Note: the PDK is modified. The flow below ran on ASAP7 with modified .lib files, in which the cells' delays, pin capacitances and power were randomly rescaled. The results are therefore not those of the original ASAP7. The other PDK files (.lef, .gds, wire RC) are unchanged.

<file path="src/rtl/video_timing_gen.sv">
// Programmable raster timing generator. Config and sync polarities are
// shadowed while idle and at each frame boundary. Stage 0 issues a pixel
// request ahead of display. Sync, active and marker flags are delayed by
// PIX_LAT cycles so that de_o lines up with the pixel data the source returns.
module video_timing_gen #(
    parameter int H_WIDTH    = 16,
    parameter int V_WIDTH    = 16,
    parameter int DATA_WIDTH = 8,
    parameter int CHANNELS   = 3,
    parameter int PIX_LAT    = 2
) (
    input  logic                           clk,
    input  logic                           rst,
    input  logic                           en_i,
    input  logic [H_WIDTH-1:0]             hfp_i,
    input  logic [H_WIDTH-1:0]             hsw_i,
    input  logic [H_WIDTH-1:0]             hbp_i,
    input  logic [H_WIDTH-1:0]             hact_i,
    input  logic [V_WIDTH-1:0]             vfp_i,
    input  logic [V_WIDTH-1:0]             vsw_i,
    input  logic [V_WIDTH-1:0]             vbp_i,
    input  logic [V_WIDTH-1:0]             vact_i,
    input  logic                           hpol_i,
    input  logic                           vpol_i,
    input  logic [CHANNELS*DATA_WIDTH-1:0] data_i,
    output logic                           req_o,
    output logic [H_WIDTH-1:0]             x_o,
    output logic [V_WIDTH-1:0]             y_o,
    output logic [CHANNELS*DATA_WIDTH-1:0] data_o,
    output logic                           hsync_o,
    output logic                           vsync_o,
    output logic                           de_o,
    output logic                           sof_o,
    output logic                           eol_o
);

    // Two extra bits keep the sum of four fields from wrapping.
    localparam int HW = H_WIDTH + 2;
    localparam int VW = V_WIDTH + 2;

    logic [H_WIDTH-1:0] s_hfp, s_hsw, s_hbp, s_hact;
    logic [V_WIDTH-1:0] s_vfp, s_vsw, s_vbp, s_vact;
    logic               s_hpol, s_vpol;

    logic [HW-1:0] h_cnt, hs_beg, hs_end, ha_beg, htot;
    logic [VW-1:0] v_cnt, vs_beg, vs_end, va_beg, vtot;
    logic          tot_ok, h_last, v_last, frame_end, run;
    logic          h_sync, v_sync, active, sof_nxt, eol_nxt;
    logic [H_WIDTH-1:0] x_nxt;
    logic [V_WIDTH-1:0] y_nxt;

    // Index 0 is the stage-0 register, index PIX_LAT drives the outputs.
    logic [PIX_LAT:0] vld_pipe, hs_pipe, vs_pipe, sof_pipe, eol_pipe;

    // Region boundaries: front porch, sync, back porch, active.
    assign hs_beg = HW'(s_hfp);
    assign hs_end = hs_beg + HW'(s_hsw);
    assign ha_beg = hs_end + HW'(s_hbp);
    assign htot   = ha_beg + HW'(s_hact);
    assign vs_beg = VW'(s_vfp);
    assign vs_end = vs_beg + VW'(s_vsw);
    assign va_beg = vs_end + VW'(s_vbp);
    assign vtot   = va_beg + VW'(s_vact);

    // A zero total gives all-ones here, which the counters never reach.
    assign tot_ok    = (htot != '0) && (vtot != '0);
    assign h_last    = (h_cnt == htot - HW'(1));
    assign v_last    = (v_cnt == vtot - VW'(1));
    assign frame_end = tot_ok && h_last && v_last;
    assign run       = en_i && tot_ok;

    // Shadow config: track inputs while idle, otherwise only at frame end.
    always_ff @(posedge clk) begin
        if (rst) begin
            s_hfp  <= '0; s_hsw <= '0; s_hbp <= '0; s_hact <= '0;
            s_vfp  <= '0; s_vsw <= '0; s_vbp <= '0; s_vact <= '0;
            s_hpol <= 1'b1;
            s_vpol <= 1'b1;
        end else if (!en_i || frame_end) begin
            s_hfp  <= hfp_i; s_hsw <= hsw_i; s_hbp <= hbp_i; s_hact <= hact_i;
            s_vfp  <= vfp_i; s_vsw <= vsw_i; s_vbp <= vbp_i; s_vact <= vact_i;
            s_hpol <= hpol_i;
            s_vpol <= vpol_i;
        end
    end

    // Raster counters; parked at the origin while idle or unconfigured.
    always_ff @(posedge clk) begin
        if (rst || !run) begin
            h_cnt <= '0;
            v_cnt <= '0;
        end else if (h_last) begin
            h_cnt <= '0;
            v_cnt <= v_last ? '0 : v_cnt + VW'(1);
        end else begin
            h_cnt <= h_cnt + HW'(1);
        end
    end

    // Region decode; a zero-width field yields an empty compare range.
    assign h_sync  = run && (h_cnt >= hs_beg) && (h_cnt < hs_end);
    assign v_sync  = run && (v_cnt >= vs_beg) && (v_cnt < vs_end);
    assign active  = run && (h_cnt >= ha_beg) && (v_cnt >= va_beg);
    assign x_nxt   = active ? H_WIDTH'(h_cnt - ha_beg) : '0;
    assign y_nxt   = active ? V_WIDTH'(v_cnt - va_beg) : '0;
    assign sof_nxt = active && (x_nxt == '0) && (y_nxt == '0);
    assign eol_nxt = active && h_last;

    // Stage 0 plus the PIX_LAT-deep delay line for timing flags.
    always_ff @(posedge clk) begin
        if (rst) begin
            vld_pipe <= '0;
            hs_pipe  <= '0;
            vs_pipe  <= '0;
            sof_pipe <= '0;
            eol_pipe <= '0;
            x_o      <= '0;
            y_o      <= '0;
        end else begin
            vld_pipe <= {vld_pipe[PIX_LAT-1:0], active};
            hs_pipe  <= {hs_pipe[PIX_LAT-1:0],  h_sync};
            vs_pipe  <= {vs_pipe[PIX_LAT-1:0],  v_sync};
            sof_pipe <= {sof_pipe[PIX_LAT-1:0], sof_nxt};
            eol_pipe <= {eol_pipe[PIX_LAT-1:0], eol_nxt};
            x_o      <= x_nxt;
            y_o      <= y_nxt;
        end
    end

    // Capture returned pixel only when the next output cycle is active.
    always_ff @(posedge clk) begin
        if (rst) begin
            data_o <= '0;
        end else begin
            data_o <= vld_pipe[PIX_LAT-1] ? data_i : '0;
        end
    end

    assign req_o   = vld_pipe[0];
    assign de_o    = vld_pipe[PIX_LAT];
    assign sof_o   = sof_pipe[PIX_LAT];
    assign eol_o   = eol_pipe[PIX_LAT];
    assign hsync_o = ~(hs_pipe[PIX_LAT] ^ s_hpol);
    assign vsync_o = ~(vs_pipe[PIX_LAT] ^ s_vpol);

endmodule

</file>
<file path="config.mk">
export PLATFORM = asap7
export DESIGN_NAME = video_timing_gen
export DESIGN_NICKNAME = d
export VERILOG_FILES = /design/src/rtl/video_timing_gen.sv
export SDC_FILE = /design/constraint.sdc
export NUM_CORES = 1
export LEC_CHECK = 0
export ABC_AREA = 1
export BC_NLDM_LIB_FILES = /design/modified/asap7sc7p5t_AO_RVT_FF_nldm_211120.lib /design/modified/asap7sc7p5t_INVBUF_RVT_FF_nldm_220122.lib /design/modified/asap7sc7p5t_OA_RVT_FF_nldm_211120.lib /design/modified/asap7sc7p5t_SIMPLE_RVT_FF_nldm_211120.lib /design/modified/asap7sc7p5t_SEQ_RVT_FF_nldm_220123.lib
export BUFFER_PORTS_ARGS = -buffer_cell BUFx2_ASAP7_75t_R
export CAP_MARGIN = 15
export CORE_UTILIZATION = 55
export CORNER = BC
export CTS_CLUSTER_DIAMETER = 30
export DETAILED_ROUTE_END_ITERATION = 7
export PLACE_DENSITY = 0.83
export REMOVE_ABC_BUFFERS = 1
export SLEW_MARGIN = 20
export SYNTH_ARGS = -nofsm -noshare
export SYNTH_HDL_FRONTEND = slang
export SYNTH_SLANG_ARGS = --single-unit
</file>
<file path="constraint.sdc">
# times in ps, capacitances in fF
create_clock -name clk -period 940 [get_ports clk]
set_input_delay 94 -clock clk [delete_from_list [all_inputs] [get_ports clk]]
set_output_delay 94 -clock clk [all_outputs]
set_load 1 [all_outputs]
</file>
<file path="asap7_excerpts/config.mk">
# Some lines of asap7/config.mk
# A value set with ?= is a default, which the design's own settings replace.
export DONT_USE_CELLS          = *x1p*_ASAP7* *xp*_ASAP7*
export DONT_USE_CELLS          += SDF* ICG*
export IO_PLACER_H             ?= M4
export IO_PLACER_V             ?= M5
export MIN_ROUTING_LAYER       ?= M2
export MIN_CLK_ROUTING_LAYER   ?= M4
export MAX_ROUTING_LAYER       ?= M7
</file>
<file path="asap7_excerpts/tech.lef">
# Some lines of asap7/lef/asap7_tech_1x_201209.lef
LAYER M1
  TYPE ROUTING ;
  DIRECTION VERTICAL ;
  PITCH 0.036 ;
  WIDTH 0.018 ;
END M1
LAYER M2
  TYPE ROUTING ;
  DIRECTION HORIZONTAL ;
  WIDTH 0.018 ;
  PITCH 0.045 0.036 ;
END M2
LAYER M3
  TYPE ROUTING ;
  DIRECTION VERTICAL ;
  PITCH 0.036 ;
  WIDTH 0.018 ;
END M3
LAYER M4
  TYPE ROUTING ;
  DIRECTION HORIZONTAL ;
  PITCH 0.048 ;
  WIDTH 0.024 ;
END M4
LAYER M5
  TYPE ROUTING ;
  DIRECTION VERTICAL ;
  PITCH 0.048 ;
  WIDTH 0.024 ;
END M5
LAYER M6
  TYPE ROUTING ;
  DIRECTION HORIZONTAL ;
  PITCH 0.064 ;
  WIDTH 0.032 ;
END M6
LAYER M7
  TYPE ROUTING ;
  DIRECTION VERTICAL ;
  PITCH 0.064 ;
  WIDTH 0.032 ;
  TYPE ROUTING ;
  DIRECTION VERTICAL ;
END M7
# Some lines of asap7/lef/asap7sc7p5t_28_R_1x_220121a.lef
SITE asap7sc7p5t
  CLASS CORE ;
  SIZE 0.054 BY 0.270 ;
END asap7sc7p5t
</file>
<file path="asap7_excerpts/setRC.tcl">
# Some lines of asap7/setRC.tcl
# kohm/um and fF/um, for estimates until the routed wires are extracted.
set_layer_rc -layer M2 -resistance 4.62311E-02 -capacitance 1.84542E-01
set_layer_rc -layer M3 -resistance 3.63251E-02 -capacitance 1.53955E-01
set_layer_rc -layer M4 -resistance 2.03083E-02 -capacitance 1.89434E-01
set_layer_rc -layer M5 -resistance 1.93005E-02 -capacitance 1.71593E-01
set_layer_rc -layer M6 -resistance 1.18619E-02 -capacitance 1.76146E-01
set_layer_rc -layer M7 -resistance 1.25311E-02 -capacitance 1.47030E-01
set_wire_rc -signal -resistance 3.23151E-02 -capacitance 1.73323E-01
set_wire_rc -clock -resistance 5.13971E-02 -capacitance 1.44549E-01
</file>
<file path="asap7_excerpts/modified/cells.lib">
/* Modified .lib (not the original ASAP7 values) */
/* Excerpt of the modified library that the flow read. Cells: for some kinds of gate, the type with
   the most total area after synthesis of run 1. It also covers part of the worst setup path after
   layout of run 1. Delay tables are given for some arcs of that path, cut to the rows and columns
   near its slews and loads. Where several tables fit an arc's edges, the slowest sets its delay;
   tables that set no delay on this path are left out. Further tables are examples, with their first
   few index points only. Units and nominal conditions, the same in each file, are given once.
   Everything else is left out. */
/* /design/modified/asap7sc7p5t_AO_RVT_FF_nldm_211120.lib (modified) */
library (asap7sc7p5t_AO_RVT_FF_nldm_211120) {
  delay_model : table_lookup;
  capacitive_load_unit (1,ff);
  leakage_power_unit : "1pW";
  time_unit : "1ps";
  voltage_unit : "1V";
  nom_voltage : 0.77;
  lu_table_template (delay_template_7x7_x1) {
    variable_1 : input_net_transition;
    variable_2 : total_output_net_capacitance;
  }
  power_lut_template (power_template_7x7_x1) {
    variable_1 : input_transition_time;
    variable_2 : total_output_net_capacitance;
  }
  cell (AOI21x1_ASAP7_75t_R) {
    area : 0.11664;
    leakage_power () {
      value : 58.1707;
    }
    pin (Y) {
      direction : output;
      function : "(!A1 * !B) + (!A2 * !B)";
      timing () {
        related_pin : "A2";
        timing_sense : negative_unate;
        timing_type : combinational;
        cell_rise (delay_template_7x7_x1) {
          index_1 ("10, 20");
          index_2 ("0.36, 0.72, 1.44, 2.88, 5.76, 11.52");
          values ( \
            "9.39632, 10.6183, 12.902, 17.3766, 26.2191, 43.9474", \
            "11.3679, 12.8072, 15.4458, 20.2831, 29.213, 46.9156" \
          );
        }
      }
      internal_power () {
        related_pin : "B";
        when : "(!A1 * !A2)";
        rise_power (power_template_7x7_x1) {
          index_1 ("5, 10");
          index_2 ("0.36, 0.72");
          values ( \
            "0.331296, 0.336174", \
            "0.325721, 0.328427" \
          );
        }
      }
    }
    pin (A1) {
      direction : input;
      capacitance : 1.07862;
      rise_capacitance : 1.06425;
      fall_capacitance : 1.07862;
    }
    pin (A2) {
      direction : input;
      capacitance : 0.9481;
      rise_capacitance : 0.947291;
      fall_capacitance : 0.9481;
    }
    pin (B) {
      direction : input;
      capacitance : 1.08021;
      rise_capacitance : 1.08021;
      fall_capacitance : 1.07804;
    }
  }
}
/* /design/modified/asap7sc7p5t_INVBUF_RVT_FF_nldm_220122.lib (modified) */
library (asap7sc7p5t_INVBUF_RVT_FF_nldm_211120) {
  lu_table_template (delay_template_7x7_x1) {
    variable_1 : input_net_transition;
    variable_2 : total_output_net_capacitance;
  }
  cell (BUFx2_ASAP7_75t_R) {
    area : 0.0729;
    leakage_power () {
      value : 31.3123;
    }
    pin (Y) {
      direction : output;
      function : "A";
    }
    pin (A) {
      direction : input;
      capacitance : 0.657828;
      rise_capacitance : 0.657828;
      fall_capacitance : 0.657445;
    }
  }
  cell (BUFx6f_ASAP7_75t_R) {
    area : 0.1458;
    pin (Y) {
      direction : output;
      function : "A";
      timing () {
        related_pin : "A";
        timing_sense : positive_unate;
        timing_type : combinational;
        cell_rise (delay_template_7x7_x1) {
          index_1 ("40, 80");
          index_2 ("11.52, 23.04");
          values ( \
            "22.8135, 28.0746", \
            "27.381, 32.6503" \
          );
        }
      }
    }
    pin (A) {
      direction : input;
      capacitance : 1.5198;
      rise_capacitance : 1.5198;
      fall_capacitance : 1.51577;
    }
  }
  cell (INVx1_ASAP7_75t_R) {
    area : 0.04374;
    leakage_power () {
      value : 22.179;
    }
    pin (Y) {
      direction : output;
      function : "!A";
      timing () {
        related_pin : "A";
        timing_sense : negative_unate;
        timing_type : combinational;
        cell_fall (delay_template_7x7_x1) {
          index_1 ("40, 80");
          index_2 ("1.44, 2.88, 5.76");
          values ( \
            "12.6262, 18.1335, 26.4324", \
            "16.0292, 23.3004, 34.5581" \
          );
        }
      }
    }
    pin (A) {
      direction : input;
      capacitance : 0.533298;
      rise_capacitance : 0.533269;
      fall_capacitance : 0.533298;
    }
  }
}
/* /design/modified/asap7sc7p5t_OA_RVT_FF_nldm_211120.lib (modified) */
library (asap7sc7p5t_OA_RVT_FF_nldm_211120) {
  lu_table_template (delay_template_7x7_x1) {
    variable_1 : input_net_transition;
    variable_2 : total_output_net_capacitance;
  }
  cell (OAI21x1_ASAP7_75t_R) {
    area : 0.11664;
    leakage_power () {
      value : 48.5345;
    }
    pin (Y) {
      direction : output;
      function : "(!A1 * !A2) + (!B)";
      timing () {
        related_pin : "A1";
        timing_sense : negative_unate;
        timing_type : combinational;
        cell_rise (delay_template_7x7_x1) {
          index_1 ("5, 10");
          index_2 ("0.72, 1.44, 2.88");
          values ( \
            "8.9202, 11.1618, 15.499", \
            "10.6815, 12.888, 17.2384" \
          );
        }
      }
    }
    pin (A1) {
      direction : input;
      capacitance : 1.46227;
      rise_capacitance : 1.46227;
      fall_capacitance : 1.44541;
    }
    pin (A2) {
      direction : input;
      capacitance : 1.27313;
      rise_capacitance : 1.27158;
      fall_capacitance : 1.27313;
    }
    pin (B) {
      direction : input;
      capacitance : 1.62709;
      rise_capacitance : 1.62636;
      fall_capacitance : 1.62709;
    }
  }
}
/* /design/modified/asap7sc7p5t_SIMPLE_RVT_FF_nldm_211120.lib (modified) */
library (asap7sc7p5t_SIMPLE_RVT_FF_nldm_250407) {
  lu_table_template (delay_template_7x7) {
    variable_1 : input_net_transition;
    variable_2 : total_output_net_capacitance;
  }
  power_lut_template (power_template_7x7) {
    variable_1 : input_transition_time;
    variable_2 : total_output_net_capacitance;
  }
  cell (AND3x1_ASAP7_75t_R) {
    area : 0.08748;
    cell_leakage_power : 30.3067;
    leakage_power () {
      value : 30.3067;
    }
    pin (Y) {
      direction : output;
      function : "(A * B * C)";
    }
    pin (A) {
      direction : input;
      capacitance : 0.529191;
      rise_capacitance : 0.528462;
      fall_capacitance : 0.529191;
    }
    pin (B) {
      direction : input;
      capacitance : 0.496082;
      rise_capacitance : 0.496082;
      fall_capacitance : 0.487034;
    }
    pin (C) {
      direction : input;
      capacitance : 0.522788;
      rise_capacitance : 0.522788;
      fall_capacitance : 0.513117;
    }
  }
  cell (AND3x4_ASAP7_75t_R) {
    area : 0.20412;
    pin (Y) {
      direction : output;
      function : "(A * B * C)";
      timing () {
        related_pin : "B";
        timing_sense : positive_unate;
        timing_type : combinational;
        cell_fall (delay_template_7x7) {
          index_1 ("10, 20, 40");
          index_2 ("2.88, 5.76");
          values ( \
            "21.9462, 24.6391", \
            "25.6087, 28.2944", \
            "32.1579, 34.9097" \
          );
        }
      }
    }
    pin (A) {
      direction : input;
      capacitance : 0.879061;
      rise_capacitance : 0.877416;
      fall_capacitance : 0.879061;
    }
    pin (B) {
      direction : input;
      capacitance : 0.842975;
      rise_capacitance : 0.842975;
      fall_capacitance : 0.816828;
    }
    pin (C) {
      direction : input;
      capacitance : 0.871714;
      rise_capacitance : 0.871714;
      fall_capacitance : 0.844668;
    }
  }
  cell (FAx1_ASAP7_75t_R) {
    area : 0.20412;
    cell_leakage_power : 84.3494;
    leakage_power () {
      value : 84.3494;
    }
    pin (CON) {
      direction : output;
      function : "(!A * !B) + (!A * !CI) + (!B * !CI)";
      timing () {
        related_pin : "B";
        timing_sense : negative_unate;
        timing_type : combinational;
        when : "(A * !CI)";
        cell_fall (delay_template_7x7) {
          index_1 ("10, 20");
          index_2 ("0.72, 1.44, 2.88, 5.76");
          values ( \
            "18.3126, 22.4456, 30.4298, 46.101", \
            "22.2252, 26.3918, 34.4474, 50.1872" \
          );
        }
      }
    }
    pin (SN) {
      direction : output;
      function : "(A * B * !CI) + (A * !B * CI) + (!A * B * CI) + (!A * !B * !CI)";
    }
    pin (A) {
      direction : input;
      capacitance : 1.96155;
      rise_capacitance : 1.96155;
      fall_capacitance : 1.95974;
    }
    pin (B) {
      direction : input;
      capacitance : 2.1523;
      rise_capacitance : 2.14916;
      fall_capacitance : 2.1523;
    }
    pin (CI) {
      direction : input;
      capacitance : 1.58524;
      rise_capacitance : 1.58308;
      fall_capacitance : 1.58524;
    }
  }
  cell (NAND2x1_ASAP7_75t_R) {
    area : 0.08748;
    cell_leakage_power : 56.9578;
    leakage_power () {
      value : 56.9578;
    }
    pin (Y) {
      direction : output;
      function : "(!A) + (!B)";
    }
    pin (A) {
      direction : input;
      capacitance : 0.949502;
      rise_capacitance : 0.949502;
      fall_capacitance : 0.919873;
    }
    pin (B) {
      direction : input;
      capacitance : 0.950884;
      rise_capacitance : 0.949467;
      fall_capacitance : 0.950884;
    }
  }
  cell (NAND3x1_ASAP7_75t_R) {
    area : 0.16038;
    pin (Y) {
      direction : output;
      function : "(!A) + (!B) + (!C)";
      timing () {
        related_pin : "B";
        timing_sense : negative_unate;
        timing_type : combinational;
        cell_fall (delay_template_7x7) {
          index_1 ("5, 10");
          index_2 ("0.72, 1.44");
          values ( \
            "8.9862, 11.0122", \
            "10.2757, 12.5202" \
          );
        }
      }
    }
    pin (A) {
      direction : input;
      capacitance : 1.2502;
      rise_capacitance : 1.24632;
      fall_capacitance : 1.2502;
    }
    pin (B) {
      direction : input;
      capacitance : 1.21612;
      rise_capacitance : 1.21612;
      fall_capacitance : 1.17663;
    }
    pin (C) {
      direction : input;
      capacitance : 1.1734;
      rise_capacitance : 1.1734;
      fall_capacitance : 1.12966;
    }
  }
  cell (NOR2x1_ASAP7_75t_R) {
    area : 0.08748;
    cell_leakage_power : 22.019;
    leakage_power () {
      value : 22.019;
    }
    pin (Y) {
      direction : output;
      function : "(!A * !B)";
      timing () {
        related_pin : "A";
        timing_sense : negative_unate;
        timing_type : combinational;
        cell_fall (delay_template_7x7) {
          index_1 ("40, 80");
          index_2 ("0.72, 1.44, 2.88, 5.76");
          values ( \
            "20.0993, 24.4582, 31.6776, 43.4529", \
            "26.1898, 31.7895, 41.3211, 56.7703" \
          );
        }
      }
    }
    pin (A) {
      direction : input;
      capacitance : 1.11123;
      rise_capacitance : 1.07381;
      fall_capacitance : 1.11123;
    }
    pin (B) {
      direction : input;
      capacitance : 1.12627;
      rise_capacitance : 1.12627;
      fall_capacitance : 1.12427;
    }
  }
  cell (OR2x2_ASAP7_75t_R) {
    area : 0.08748;
    cell_leakage_power : 74.7593;
    leakage_power () {
      value : 74.7593;
    }
    pin (Y) {
      direction : output;
      function : "(A) + (B)";
      timing () {
        related_pin : "A";
        timing_sense : positive_unate;
        timing_type : combinational;
        cell_rise (delay_template_7x7) {
          index_1 ("5, 10");
          index_2 ("1.44, 2.88, 5.76");
          values ( \
            "21.9969, 25.6241, 32.0183", \
            "24.4004, 28.0181, 34.4242" \
          );
        }
      }
    }
    pin (A) {
      direction : input;
      capacitance : 0.465036;
      rise_capacitance : 0.454824;
      fall_capacitance : 0.465036;
    }
    pin (B) {
      direction : input;
      capacitance : 0.463354;
      rise_capacitance : 0.463354;
      fall_capacitance : 0.462892;
    }
  }
  cell (XOR2x2_ASAP7_75t_R) {
    area : 0.16038;
    cell_leakage_power : 59.9336;
    leakage_power () {
      value : 59.9336;
    }
    pin (Y) {
      direction : output;
      function : "(A * !B) + (!A * B)";
      timing () {
        related_pin : "A";
        timing_sense : non_unate;
        timing_type : combinational;
        cell_rise (delay_template_7x7) {
          index_1 ("20, 40, 80");
          index_2 ("1.44, 2.88");
          values ( \
            "27.2792, 29.886", \
            "31.0747, 33.661", \
            "36.642, 39.2353" \
          );
        }
      }
      internal_power () {
        related_pin : "B";
        rise_power (power_template_7x7) {
          index_1 ("5, 10, 20");
          index_2 ("1.44, 2.88, 5.76");
          values ( \
            "1.58837, 1.60496, 1.63233", \
            "1.57333, 1.59327, 1.61493", \
            "1.56481, 1.58351, 1.60778" \
          );
        }
      }
    }
    pin (A) {
      direction : input;
      capacitance : 0.896243;
      rise_capacitance : 0.826847;
      fall_capacitance : 0.896243;
    }
    pin (B) {
      direction : input;
      capacitance : 0.973566;
      rise_capacitance : 0.973566;
      fall_capacitance : 0.96768;
    }
  }
}
/* /design/modified/asap7sc7p5t_SEQ_RVT_FF_nldm_220123.lib (modified) */
library (asap7sc7p5t_SEQ_RVT_FF_nldm_220123) {
  lu_table_template (delay_template_7x7) {
    variable_1 : input_net_transition;
    variable_2 : total_output_net_capacitance;
  }
  power_lut_template (passive_power_template_7x1) {
    variable_1 : input_transition_time;
  }
  cell (DFFHQNx1_ASAP7_75t_R) {
    area : 0.2916;
    leakage_power () {
      value : 117.544;
    }
    pin (QN) {
      direction : output;
      function : "IQN";
      timing () {
        related_pin : "CLK";
        timing_sense : non_unate;
        timing_type : rising_edge;
        cell_rise (delay_template_7x7) {
          index_1 ("10, 20");
          index_2 ("1.44, 2.88, 5.76, 11.52");
          values ( \
            "67.5838, 77.1264, 93.1163, 121.066", \
            "72.1437, 81.6737, 97.6304, 125.555" \
          );
        }
      }
    }
    pin (CLK) {
      direction : input;
      capacitance : 0.412388;
      rise_capacitance : 0.408785;
      fall_capacitance : 0.412388;
      internal_power () {
        when : "(!D * !QN)";
        fall_power (passive_power_template_7x1) {
          index_1 ("5, 10, 20");
          values ( \
            "0.598549, 0.593718, 0.589418" \
          );
        }
      }
    }
    pin (D) {
      direction : input;
      capacitance : 0.490866;
      rise_capacitance : 0.490866;
      fall_capacitance : 0.489212;
    }
    ff (IQN,IQNN) {
      clocked_on : "CLK";
      next_state : "!D";
    }
  }
}
</file>
The following results are with the modified .lib, not the original.
[Yosys cells after proc, flatten, opt, wreduce, memory -nomap -nowiden]
Cells that the tools add are included.
W data, S select, Z words.
Storage, ports and cells
  register bits: 237
  input port bits: 157
  output and inout bits: 62
  logic and storage cells: 71
Operators by class
  $add $sub $neg: 12
  magnitude comparators: 6
  eq/ne operators: 2
  muxes and demuxes: 3
  bitwise logic cells: 5
  reduce and logical (&&, ||, !) cells: 23
Operators with widths (number)
  $add A17 B16 Y18: 2
  $add A18 B1 Y18 const B: 2
  $add A18 B16 Y18: 2
  $eq A18 B18 Y1: 2
  $ge A18 B16 Y1: 2
  $ge A18 B18 Y1: 2
  $lt A18 B17 Y1: 2
  $reduce_bool A18 Y1: 2
  $sub A18 B1 Y18 const B: 2
  $add A16 B16 Y17: 2
  $logic_not A16 Y1: 2
  $mux W16: 2
  $sub A16 B16 Y16: 2
  $mux W18: 1
  $logic_and A1 B1 Y1: 13
  $reduce_or A2 Y1: 2
  $not A1 Y1: 3
  $logic_not A1 Y1: 2
  $logic_or A1 B1 Y1: 2
  $xor A1 B1 Y1: 2

[Longest topological paths before layout]
Gate-level depths: netlist of run 1.
  depth after elaboration: 12
  depth in mapped cells: 36
  depth with buffers taken out: 34

[Worst setup path before layout of run 1]
Ideal clock, no wire load.
  kind: register to register
  from: reg s_vsw[0]
  to: reg s_vfp[11]
  library setup time: 20.7 ps
  arrival: 958.0 ps
  required time: 919.3 ps
  slack: -38.7 ps
  cell stages (with the launch flop): 31
  path buffers: 3
  clock period less this slack: 978.7 ps
  path through: DFFHQNx1 -> NOR2x1 -> FAx1 -> INVx1 -> FAx1 -> FAx1 -> FAx1 -> FAx1 -> NOR2x1 -> AO21x1 -> OAI21x1 -> AOI21x1 -> OAI21x1 -> NAND2x1 -> AOI21x1 -> AND3x1 -> NAND2x1 -> NAND2x1 -> AO21x1 -> OA21x2 -> FAx1 -> NAND3x1 -> XOR2x2 -> XOR2x2 -> AND3x1 -> BUFx4f -> AOI21x1 -> BUFx6f -> BUFx4f -> NAND2x1 -> AOI21x1
On the way
  cells in the longest elaborated chain, start to end: 8
  elaborated cells between the ends (all ways): 10
  classes of those cells: add/sub (4); eq/ne (1); reduce/logical (5)
RTL lines
  start, declared: line 42  | logic [V_WIDTH-1:0] s_vfp, s_vsw, s_vbp, s_vact;
  start signal, assigned: line 81  | s_vfp <= vfp_i; s_vsw <= vsw_i; s_vbp <= vbp_i; s_vact <= vact_i;
  $add A16 B16 Y17 *: line 61  | assign vs_end = vs_beg + VW'(s_vsw);
  $add A17 B16 Y18 *: line 62  | assign va_beg = vs_end + VW'(s_vbp);
  $add A18 B16 Y18 *: line 63  | assign vtot = va_beg + VW'(s_vact);
  branches (longest 3 deep; another with $sub A18 B1 Y18)
  $logic_and A1 B1 Y1 *: line 69  | assign frame_end = tot_ok && h_last && v_last;
  $logic_or A1 B1 Y1 *: line 79  | end else if (!en_i || frame_end) begin
  end signal, assigned: line 81
  end, declared: line 42
Every way passes the cells marked *.
A chain may end at the register's enable or synchronous reset.

[Worst setup path in the final report of run 1]
  from: reg s_vsw[0]
  to: reg s_hbp[8]
On the way
  cells in the longest elaborated chain, start to end: 8
  elaborated cells between the ends (all ways): 10
  classes of those cells: add/sub (4); eq/ne (1); reduce/logical (5)
RTL lines
  $add A16 B16 Y17 *: line 61
  $add A17 B16 Y18 *: line 62
  $add A18 B16 Y18 *: line 63
  branches (longest 3 deep; another with $sub A18 B1 Y18)
  $logic_and A1 B1 Y1 *: line 69
  $logic_or A1 B1 Y1 *: line 79
  end signal, assigned: line 80  | s_hfp <= hfp_i; s_hsw <= hsw_i; s_hbp <= hbp_i; s_hact <= hact_i;
  end, declared: line 41  | logic [H_WIDTH-1:0] s_hfp, s_hsw, s_hbp, s_hact;
Marked as above.

[Use of the excerpt's cells after synthesis of run 1]
Instances and area
  DFFHQNx1: number 237, area 69.109 µm²
  XOR2x2: number 214, area 34.321 µm²
  AOI21x1: number 269, area 31.376 µm²
  NAND2x1: number 326, area 28.518 µm²
  OAI21x1: number 201, area 23.445 µm²
  INVx1: number 409, area 17.890 µm²
  NOR2x1: number 187, area 16.359 µm²
  AND3x1: number 127, area 11.110 µm²
  FAx1: number 24, area 4.899 µm²
  BUFx2: number 42, area 3.062 µm²
  NAND3x1: number 15, area 2.406 µm²
  BUFx6f: number 11, area 1.604 µm²
  OR2x2: number 13, area 1.137 µm²
  AND3x4: number 1, area 0.204 µm²
  other types (31): number 412, area 48.508 µm²
  all cells: number 2488, area 293.947 µm²

[Slew, load and delay along the final worst setup path of run 1]
With extracted wires. A load is pins plus wire; the timer also models wire resistance, so a delay can differ from the table's value at that load.
Start of the path
  kind: register to register
  launch clock arrival: 64.3 ps
Arcs
  DFFHQNx1: pins CLK -> QN, edges rise -> rise, wire delay to the input 0.0 ps, slew at the input 13.6 ps, load 2.90 fF, cell delay 78.8 ps, arrival at the output 143.1 ps
  NOR2x1: pins A -> Y, edges rise -> fall, wire delay to the input 0.3 ps, slew at the input 45.8 ps, load 2.36 fF, cell delay 30.3 ps, arrival at the output 173.6 ps
  FAx1: pins B -> CON, edges fall -> rise, wire delay to the input 0.2 ps, slew at the input 34.8 ps, load 1.46 fF, cell delay 37.3 ps, arrival at the output 211.1 ps
  INVx1: pins A -> Y, edges rise -> fall, wire delay to the input 0.1 ps, slew at the input 48.0 ps, load 2.09 fF, cell delay 15.9 ps, arrival at the output 227.1 ps
  FAx1: pins A -> SN, edges fall -> fall, wire delay to the input 0.2 ps, slew at the input 20.7 ps, load 1.15 fF, cell delay 48.7 ps, arrival at the output 275.9 ps
  BUFx3: pins A -> Y, edges fall -> fall, wire delay to the input 0.1 ps, slew at the input 37.3 ps, load 2.89 fF, cell delay 21.7 ps, arrival at the output 297.8 ps
  FAx1: pins A -> CON, edges fall -> rise, wire delay to the input 0.5 ps, slew at the input 9.4 ps, load 0.82 fF, cell delay 21.2 ps, arrival at the output 319.5 ps
  BUFx3: pins A -> Y, edges rise -> rise, wire delay to the input 0.0 ps, slew at the input 43.6 ps, load 3.25 fF, cell delay 21.2 ps, arrival at the output 340.7 ps
  FAx1: pins B -> SN, edges rise -> fall, wire delay to the input 0.3 ps, slew at the input 10.7 ps, load 1.21 fF, cell delay 45.5 ps, arrival at the output 386.6 ps
  BUFx3: pins A -> Y, edges fall -> fall, wire delay to the input 0.2 ps, slew at the input 39.5 ps, load 2.91 fF, cell delay 22.3 ps, arrival at the output 409.1 ps
  FAx1: pins B -> CON, edges fall -> rise, wire delay to the input 0.3 ps, slew at the input 9.3 ps, load 1.67 fF, cell delay 28.6 ps, arrival at the output 437.9 ps
  BUFx3: pins A -> Y, edges rise -> rise, wire delay to the input 0.1 ps, slew at the input 51.0 ps, load 2.17 fF, cell delay 20.9 ps, arrival at the output 458.9 ps
  [... 12 more ...]
  FAx1: pins B -> CON, edges rise -> fall, wire delay to the input 0.2 ps, slew at the input 13.7 ps, load 2.27 fF, cell delay 28.5 ps, arrival at the output 701.7 ps
  FAx1: pins CON -> SN, edges fall -> rise, wire delay to the input 0.0 ps, slew at the input 45.7 ps, load 0.83 fF, cell delay 24.4 ps, arrival at the output 726.1 ps
  BUFx3: pins A -> Y, edges rise -> rise, wire delay to the input 0.1 ps, slew at the input 38.5 ps, load 2.32 fF, cell delay 19.5 ps, arrival at the output 745.7 ps
  NAND3x1: pins B -> Y, edges rise -> fall, wire delay to the input 0.3 ps, slew at the input 8.8 ps, load 1.03 fF, cell delay 10.9 ps, arrival at the output 756.8 ps
  XOR2x2: pins A -> Y, edges fall -> rise, wire delay to the input 0.1 ps, slew at the input 20.8 ps, load 0.97 fF, cell delay 26.6 ps, arrival at the output 783.5 ps
  XOR2x2: pins A -> Y, edges rise -> fall, wire delay to the input 0.1 ps, slew at the input 8.2 ps, load 1.72 fF, cell delay 20.2 ps, arrival at the output 803.7 ps
  AND3x4: pins B -> Y, edges fall -> fall, wire delay to the input 0.2 ps, slew at the input 10.4 ps, load 5.08 fF, cell delay 23.8 ps, arrival at the output 827.7 ps
  AOI21x1: pins A2 -> Y, edges fall -> rise, wire delay to the input 0.9 ps, slew at the input 13.4 ps, load 4.83 fF, cell delay 24.2 ps, arrival at the output 852.8 ps
  BUFx6f: pins A -> Y, edges rise -> rise, wire delay to the input 0.3 ps, slew at the input 75.3 ps, load 11.64 fF, cell delay 24.5 ps, arrival at the output 877.6 ps
  BUFx8: pins A -> Y, edges rise -> rise, wire delay to the input 6.1 ps, slew at the input 25.7 ps, load 34.03 fF, cell delay 31.5 ps, arrival at the output 915.2 ps
  NAND2x1: pins B -> Y, edges rise -> fall, wire delay to the input 6.9 ps, slew at the input 39.5 ps, load 1.05 fF, cell delay 14.5 ps, arrival at the output 936.6 ps
  AOI21x1: pins A2 -> Y, edges fall -> rise, wire delay to the input 0.1 ps, slew at the input 19.2 ps, load 0.52 fF, cell delay 11.8 ps, arrival at the output 948.5 ps
End of the path
  arrival: 948.5 ps
  required time: 981.9 ps
  slack: 33.4 ps

The following results are with the modified .lib, not the original.
==> results of run 1 <==
kinds of logic (layout without fill, tap and decap cells):
kind of cell    count (synthesis)  after routing  share of synthesized area, %
simple gates                  827            829                          25.8
compound gates                638            638                          25.2
buf+inv                       495            734                          9.31
xor+xnor                      251            251                          13.7
flops                         237            237                          23.5
fa+ha+maj                      40             40                          2.38
worst max-delay path: cells and delay by family, from the launching register on:
family	cells	cell delay (ps)
buf+inv	8	177
compound gates	9	166
simple gates	9	162
flops	1	79
fa+ha+maj	6	234
xor+xnor	2	47
routing by layer:
metal | vias to the layer above | track usage (%) | part of all wire, %
M6 | 0 | 0 | 0
M7 | - | 0 | 0
M2 | 11100 | 24.1 | 36
M5 | 2 | 2.30 | 3.8
M4 | 204 | 1.79 | 7.9
M1 | 8330 | - | -
M3 | 931 | 24.4 | 52
synthesized netlist by cell type, drive strengths merged (3+ instances only):
cell    count
MAJ        16
OAI21     201
NAND2     337
AND5        7
FA         24
AOI211     15
AOI22      14
DFFHQN    237
XNOR2      29
AO221      11
AND2      104
AND3      128
OR4         3
NOR2      198
AO22        9
XOR2      222
INV       415
OA211       4
BUF        80
OA22        7
OR2        13
AOI21     269
AOI221      4
NAND3      16
OA21       22
OAI22       3
AND4       17
AO21       78
metrics by stage:
step / hold slack (ps) / utilization [%]
after floorplan: 56.7 / -
after global placement: 58.8 / 58.3
after detailed placement: 58.9 / 58.3
after CTS: 26.2 / 59.9
after global routing: 27.0 / 61.2
final: 29.9 / 61.2
worst paths after layout:
check                     end         from  depth (start not counted)
setup / recovery     s_hbp[8]     s_vsw[0]                         34
hold / removal     data_o[20]   data_i[20]                          2
setup reg to reg     s_hbp[8]     s_vsw[0]                         34
hold reg to reg   eol_pipe[2]  eol_pipe[1]                          1
report_power, final:
group	switching (mW)	internal (mW)
combinational	0.263	0.283
sequential	0.0110	0.322
clock	0.133	0.160
layout make-up:
cell class / instances / area, µm²
Fill cell: 2564 / 205
Multi-Input combinational cell: 1758 / 201
Sequential cell: 237 / 69.1
Timing Repair Buffer: 295 / 24.1
Inverter: 415 / 18.3
Tap cell: 170 / 4.96
Clock buffer: 18 / 4.93
Clock inverter: 6 / 1.15
what timing repair did:
| action | CTS | global route |
|---|---|---|
| cloned | 0 | 6 |
| pin swaps | 12 | 24 |
| setup buffers | 10 | 31 |
| gates resized for setup | 21 | 57 |
| setup endpoints to repair | 147 | 132 |
==> impl_metrics.yaml, run 1 <==
synthesis:
  synth_top_cell_area_share_pct: 23.5
  synthTopCellsByArea: "DFFHQNx1, XOR2x2, AOI21x1, NAND2x1, OAI21x1"
  synth_largest_area_cell: "DFFHQNx1"
  async_flop_share_pct: 0
  ys_ff_latch: 237
  synth_warnings: 1
  synthCells: 2488
  synth_cell_types: 45
  ys_seq_area_share_pct: 23.5
  syn_avg_cell_area_um2: 0.118
  syn_area_um2: 294
  synthFlopType: "DFFHQNx1"
place:
  numPortBuffers: 218
  dp_hpwl_um: 4700
  place_inst: 2827
  place_area_um2: 309
  place_ws_ps: -65.8
  gp_congestion: 0.583
layout:
  drive_gt1_share_pct: 30.0
  nets: 2902
  syn_to_final_growth_pct: 10.1
  fin_cells: 2899
  largest_reg_flops: 24
  antennaDiodeCount: 0
  final_cell_mix: "INVx1, NAND2x1, AOI21x1, DFFHQNx1, BUFx2"
  design_area_um2: 324
  reg.largest.list: "data_o: 24 flops, h_cnt: 18 flops, v_cnt: 18 flops"
  layout_commonest_cell: "INVx1"
  top_register: "data_o"
detailed_routing:
  final_antenna_net_count: 0
  initialDrtViolationCount: 220
  wirelength_um: 5970
  wl_per_cell_um: 2.06
  drc_errors: 0
  wl_m4_um: 470
  drt_first_pass_iters: 4
  wl_m2_um: 2150
  via_per_inst: 7.11
  route.m3.wl_um: 3130
  vias: 20600
sta:
  fmax_mhz: 1100
  worst_pin_slew_ps: 216
  setup_tns_ps: 0
  fin_crit_sh_pct: 96.4
  fin_skew_ps: 6.92
  slew_viol_final: 0
  slew-limit-headroom_pct: 32.6
  timing.final.hold_violations: 0
  fin_ws_ps: 33.4
  setup_viol: 0
  rsz0062_at_grt: "no"
  fin_crit_ps: 907
die:
  initial_core_util_pct: 55.5
  ios: 219
  coreArea_um2: 529
  die_w_um: 25.1
  die_area_um2: 631
  row_count: 85
  die-height_um: 25.1
global_routing:
  grt_start_max_net_pins: 85
  grt_remaining_overflow: 0
  track_usage_pct: 10.9
  grt_pass1_wl_um: 9290
  grt_pass1_vias: 19500
cts:
  clkSlewWorstSetupHoldPaths_ps: 14
  cts_buffers: 14
  hold_buffers: 0
  clock_path_buffers: 3
  h-tree-depth: 1
  cts_root_buf: "BUFx8"
  cts_sinks: 237
  cts_tree: "done"
  clock_latency_ps: 66
power:
  power_density_nw_per_um2: 3620
  total_power_mw: 1.17
  total_leakage_power_nw: 131
  ir_drop_uv: 1600
outcome:
  status: "completed"
flow_run:
  max_cap_viol_count: 0
worst_setup_path:
  slowest_delay_ps: 79
  cpMostUsedCell: "FAx1"
  critPathLaunchType: "flop"
  critPathSlowestCell: "DFFHQNx1"
  cp.required_ps: 982
  reg2reg_slack_ps: 33
  crit_arrival_ps: 949
  criticalPathCategory: "flop to flop"
  endpoint_kind: "flop"
  crit_fanout: 21
hold_path:
  hold_class: "primary input to flop"
Note: power is estimated with default switching activity, not from simulation.
==> run 2: changes to the inputs <==
--- a/config.mk
+++ b/config.mk
@@ -9,11 +9,11 @@
 export BC_NLDM_LIB_FILES = /design/modified/asap7sc7p5t_AO_RVT_FF_nldm_211120.lib /design/modified/asap7sc7p5t_INVBUF_RVT_FF_nldm_220122.lib /design/modified/asap7sc7p5t_OA_RVT_FF_nldm_211120.lib /design/modified/asap7sc7p5t_SIMPLE_RVT_FF_nldm_211120.lib /design/modified/asap7sc7p5t_SEQ_RVT_FF_nldm_220123.lib
 export BUFFER_PORTS_ARGS = -buffer_cell BUFx2_ASAP7_75t_R
 export CAP_MARGIN = 15
-export CORE_UTILIZATION = 55
+export CORE_UTILIZATION = 35
 export CORNER = BC
 export CTS_CLUSTER_DIAMETER = 30
 export DETAILED_ROUTE_END_ITERATION = 7
-export PLACE_DENSITY = 0.83
+export PLACE_DENSITY = 0.59
 export REMOVE_ABC_BUFFERS = 1
 export SLEW_MARGIN = 20
 export SYNTH_ARGS = -nofsm -noshare
==> constraint.sdc (replaced) <==
# times in ps, capacitances in fF
create_clock -name clk -period 770 [get_ports clk]
set_input_delay 77 -clock clk [delete_from_list [all_inputs] [get_ports clk]]
set_output_delay 77 -clock clk [all_outputs]
set_load 0.5 [all_outputs]
The following results are with the modified .lib, not the original.
==> run 2 against run 1 <==
The run now ends with setup timing unresolved; hold slack worse by 21 ps; sequential power is 22% higher; first-iteration DRC count is 34% higher; final cell count is 12% higher; count of clock-buffer cells in the layout is 1 higher.
==> impl_metrics.yaml, run 2 (same netlist as run 1, synthesis figures left out) <==
place:
  place_inst: 3171
  dp_hpwl_um: 5500
  gp_congestion: 0.584
  numPortBuffers: 218
  place_ws_ps: -147
sta:
  rsz0062_at_grt: "yes"
  timing.final.hold_violations: 0
  setup_viol: 203
  slew_viol_final: 0
  setup_tns_ps: -16380
  fin_crit_ps: 875
  fin_skew_ps: 8.86
  slew-limit-headroom_pct: 35.9
  fin_ws_ps: -105
  worst_pin_slew_ps: 205
  fin_crit_sh_pct: 114
  fmax_mhz: 1140
flow_run:
  max_cap_viol_count: 0
detailed_routing:
  final_antenna_net_count: 0
  vias: 21600
  wl_m2_um: 2690
  initialDrtViolationCount: 294
  wl_m4_um: 315
  drc_errors: 0
  wl_per_cell_um: 2.06
  drt_first_pass_iters: 6
  via_per_inst: 6.66
  route.m3.wl_um: 3450
  wirelength_um: 6690
cts:
  clkSlewWorstSetupHoldPaths_ps: 14
  clock_latency_ps: 68
  cts_sinks: 237
  h-tree-depth: 1
  cts_root_buf: "BUFx8"
  cts_buffers: 15
  clock_path_buffers: 3
  cts_tree: "done"
outcome:
  status: "finished, violations left"
  violations: "setup timing"
layout:
  reg.largest.list: "data_o: 24 flops, h_cnt: 18 flops, v_cnt: 18 flops"
  largest_reg_flops: 24
  syn_to_final_growth_pct: 20.8
  final_cell_mix: "INVx1, NAND2x1, AOI21x1, BUFx3, DFFHQNx1"
  top_register: "data_o"
  layout_commonest_cell: "INVx1"
  antennaDiodeCount: 0
  fin_cells: 3249
  nets: 3153
  drive_gt1_share_pct: 36.5
die:
  initial_core_util_pct: 35.2
  coreArea_um2: 836
  die_w_um: 31.0
  ios: 219
  row_count: 107
  die-height_um: 31.0
  die_area_um2: 960
worst_setup_path:
  cp.required_ps: 820
  endpoint_kind: "flop"
  cpMostUsedCell: "FAx1"
  crit_arrival_ps: 926
  slowest_delay_ps: 74
  criticalPathCategory: "flop to flop"
  critPathLaunchType: "flop"
  critPathSlowestCell: "DFFHQNx1"
  crit_fanout: 14
global_routing:
  track_usage_pct: 8.22
  grt_pass1_wl_um: 10300
  grt_start_max_net_pins: 68
  grt_remaining_overflow: 0
  grt_pass1_vias: 21000
power:
  pwr-share-seq_pct: 26.4
  pwr-share-clk_pct: 23.8
  power_density_nw_per_um2: 4330
  total_power_mw: 1.54
  combPwrFrac_pct: 49.9
  ir_drop_uv: 2150
  p_sw_mw: 0.524
  switching_share_pct: 34.1
  total_leakage_power_nw: 142
  internal_power_mw: 1.01
hold_path:
  hold_class: "primary input to flop"
==> run 2: cell types whose count changed in the layout (fill, tap and decap cells not counted), moves of 4 or more <==
cell     before  now
NOR2x2       12   23
NOR2x1      186  175
BUFx3        61  264
BUFx12f       0   22
AND3x1      125  121
AND3x4        3    7
BUFx6f        8   37
==> run 2: routing by layer <==
layer | vias up | track usage [%] | share of wire (%)
M4 | 168 | 1.19 | 4.7
M5 | 0 | 1.83 | 3.6
M3 | 759 | 17.9 | 52
M6 | 0 | 0 | 0
M7 | - | 0 | 0
M2 | 11900 | 18.7 | 40
M1 | 8826 | - | -
==> run 2: final cells by class <==
class / count / area [µm²]
timing repair buffer: 547 / 51.3
fill: 4191 / 481
clock inverter: 7 / 1.08
clock buffer: 19 / 5.04
multi-input combinational: 1756 / 202
inverter: 415 / 18.4
sequential: 237 / 69.1
tap: 268 / 7.81
==> run 2: path summary, 6_finish.rpt <==
check,startpoint,end,slack [ps],depth (start not counted)
setup / recovery,s_vsw[0],s_hfp[1],-105,36
hold / removal,data_i[22],data_o[22],9,2
setup reg to reg,s_vsw[0],s_hfp[1],-105,36
hold reg to reg,hs_pipe[1],hs_pipe[2],53,1
==> run 2: power groups by stage <==
stage | logic [mW] | registers [mW] | clock network [mW]
final | 0.767 | 0.406 | 0.366
after global routing | 0.798 | 0.406 | 0.387
after CTS | 0.759 | 0.406 | 0.372
after detailed placement | 0.740 | 0.417 | 0
after global placement | 0.735 | 0.417 | 0
after floorplan | 0.585 | 0.417 | 0
==> run 2: metrics by stage <==
stage	utilization, %	hold WS [ps]	area (µm²)
after CTS	41.8	2.86	350
after global routing	42.5	3.09	355
after floorplan	-	56.7	285
after detailed placement	40.0	59.1	335
final	42.5	9.41	355
after global placement	40.0	59.6	335
==> run 2: critical path: cells and delay by family (launching register included) <==
kind                       cells  cell delay [ps]
AOI/OAI and AO/OA              9              158
xor gates and xnor gates       2               35
adders and majority gates      6              222
buffers and inverters         10              187
DFF                            1               74
and+or+nand+nor                9              166
==> run 2: timing repair <==
item | CTS | global route
pin swaps | 46 | 30
gates resized for setup | 112 | 54
hold endpoints to repair | 0 | 0
setup endpoints to repair | 203 | 203
gates cloned | 4 | 2
setup buffers | 28 | 22
hold buffers | 0 | 0
==> run 3: changes to the inputs <==
--- a/config.mk
+++ b/config.mk
@@ -19,3 +19,4 @@
 export SYNTH_ARGS = -nofsm -noshare
 export SYNTH_HDL_FRONTEND = slang
 export SYNTH_SLANG_ARGS = --single-unit
+export TNS_END_PERCENT = 30
The following results are with the modified .lib, not the original.
==> run 3 against run 2 <==
The run still ends with setup timing unresolved; core utilization decreased by 0.43 points; first-iteration DRC count rose by 1.4%; final cell count is 0.43% lower; wire length grew 0.16%; worst setup slack got worse by 6.9 ps; final area is 1.0% lower; non-clock buffer count fell by 14; global-route usage is essentially flat; clock power hardly changed; clock skew is 0.089 ps lower; count of clock-buffer cells in the layout is the same; critical path type unchanged; largest power group unchanged.
==> impl_metrics.yaml, run 3 (same netlist as run 1, synthesis figures left out) <==
outcome:
  status: "finished, violations left"
  violations: "setup timing"
layout:
  fin_util_pct: 42.0
  layout_commonest_cell: "INVx1"
  top_register: "data_o"
  largest_reg_flops: 24
  reg.largest.list: "data_o: 24 flops, h_cnt: 18 flops, v_cnt: 18 flops"
  syn_to_final_growth_pct: 19.6
  antennaDiodeCount: 0
  nets: 3139
  drive_gt1_share_pct: 34.8
  final_cell_mix: "INVx1, NAND2x1, AOI21x1, BUFx3, DFFHQNx1"
  design_area_um2: 352
detailed_routing:
  drc_errors: 0
  via_per_inst: 6.64
  route.m3.wl_um: 3460
  wl_per_cell_um: 2.07
  wirelength_um: 6700
  wl_m2_um: 2710
  wl_m4_um: 301
  initialDrtViolationCount: 298
  vias: 21500
  final_antenna_net_count: 0
  drt_first_pass_iters: 4
worst_setup_path:
  critPathSlowestCell: "DFFHQNx1"
  reg2reg_depth: 34
  reg2reg_slack_ps: -112
  cp.required_ps: 809
  slowest_delay_ps: 74
  cpMostUsedCell: "FAx1"
  r2r-end: "s_hfp[15]"
  crit_fanout: 7
  endpoint_kind: "flop"
  crit_family: "adder cells"
  reg2reg_from: "s_vsw[0]"
  critPathLaunchType: "flop"
  crit_buf_inv: 8
  crit_arrival_ps: 921
  criticalPathCategory: "flop to flop"
place:
  dp_hpwl_um: 5500
  place_area_um2: 335
  place_ws_ps: -147
  numPortBuffers: 218
  gp_congestion: 0.584
sta:
  worst_pin_slew_ps: 218
  fin_crit_sh_pct: 115
  rsz0062_at_grt: "yes"
  fin_skew_ps: 8.77
  slew-limit-headroom_pct: 31.9
  slew_viol_final: 0
  fmax_mhz: 1130
  timing.final.hold_violations: 0
  fin_hold_ws_ps: 9.34
  fin_ws_ps: -112
  setup_viol: 203
  fin_crit_ps: 882
cts:
  h-tree-depth: 1
  hold_buffers: 0
  cts_tree: "done"
  cts_buffers: 15
  cts_root_buf: "BUFx8"
  clock_path_buffers: 3
  clkSlewWorstSetupHoldPaths_ps: 14
  cts_sinks: 237
  clock_latency_ps: 68
global_routing:
  grt_remaining_overflow: 0
  grt_pass1_vias: 20800
  grt_pass1_wl_um: 10300
  track_usage_pct: 8.18
  grt_start_max_net_pins: 68
hold_path:
  whs_endpoint: "data_o[22]"
  hold_class: "primary input to flop"
  hold_depth: 2
  holdCritStartpoint: "data_i[22]"
flow_run:
  max_cap_viol_count: 0
die:
  ios: 219
  coreArea_um2: 836
  die-height_um: 31.0
  die_w_um: 31.0
  initial_core_util_pct: 35.2
  row_count: 107
  die_area_um2: 960
power:
  ir_drop_uv: 2140
  power_density_nw_per_um2: 4340
  total_leakage_power_nw: 140
run 3: changes by cell type in the layout (fill, tap and decap cells not counted), moves of 2 or more:
cell     change
AND3x4       -3
NOR2x2      -11
BUFx6f       -5
NOR2x1      +11
BUFx12f      +4
AND3x1       +3
INVx2        -2
NAND2x1     +23
NAND2x2     -23
BUFx3       -13
INVx1        +3
run 3: final cells by class:
class / count / area (µm²)
fillers: 4195 / 485
multi-input cells: 1756 / 200
flip-flops and latches: 237 / 69.1
repair buffers: 533 / 50.5
inverters: 415 / 18.3
well taps: 268 / 7.81
clock buffers: 19 / 5.04
clock inverters: 7 / 1.08
run 3: worst register-to-register path: cells and delay by family (launching register included):
kind / cells / stage delay, ps
adder cells (fa/ha/maj): 6 / 257
AND/OR/NAND/NOR: 9 / 165
AO/OA/AOI/OAI: 9 / 155
buffers and inverters: 8 / 153
flip-flops: 1 / 74
XOR/XNOR: 2 / 52
run 3: per-layer routing:
| layer | GRT usage, % | share of wire, % | vias up |
|---|---|---|---|
| M7 | 0 | 0.030 | - |
| M6 | 0 | 0 | 2 |
| M5 | 1.77 | 3.4 | 2 |
| M4 | 1.18 | 4.5 | 165 |
| M3 | 17.8 | 52 | 669 |
| M2 | 18.6 | 40 | 11800 |
| M1 | - | - | 8802 |
run 3: through the flow:
stage / std cells / power, mW / setup TNS, ps
final: 3235 / 1.53 / -17425
after global routing: 3235 / 1.58 / -23592
after CTS: 3212 / 1.53 / -18496
after detailed placement: 3171 / 1.16 / -25208
after global placement: 3171 / 1.15 / -22380
after floorplan: 2408 / 1.00 / -167967
run 3: power breakdown:
group / leakage (nW) / internal (mW) / total (mW) / switching, mW
registers: 30.2 / 0.393 / 0.405 / 0.0120
clock network: 2.16 / 0.198 / 0.365 / 0.167
logic: 108 / 0.416 / 0.756 / 0.340
run 3: repair_timing:
item                       4_1_cts  5_1_grt
pin swaps                       34       31
cloned                           4        8
setup endpoints to repair      203      203
setup buffers                   11       14
gates resized for setup         63       50
run 3: worst max path at each step:
stage | from | to | cells past startpoint
6_report | s_vsw[0] | s_hfp[15] | 34
3_5_place_dp | s_hfp[0] | s_hact[12] | 28
5_1_grt | s_vsw[0] | s_hfp[15] | 34
4_1_cts | s_vsw[0] | s_hact[3] | 33
2_1_floorplan | en_i | s_hact[0] | 4
3_3_place_gp | s_hfp[0] | s_hact[14] | 28
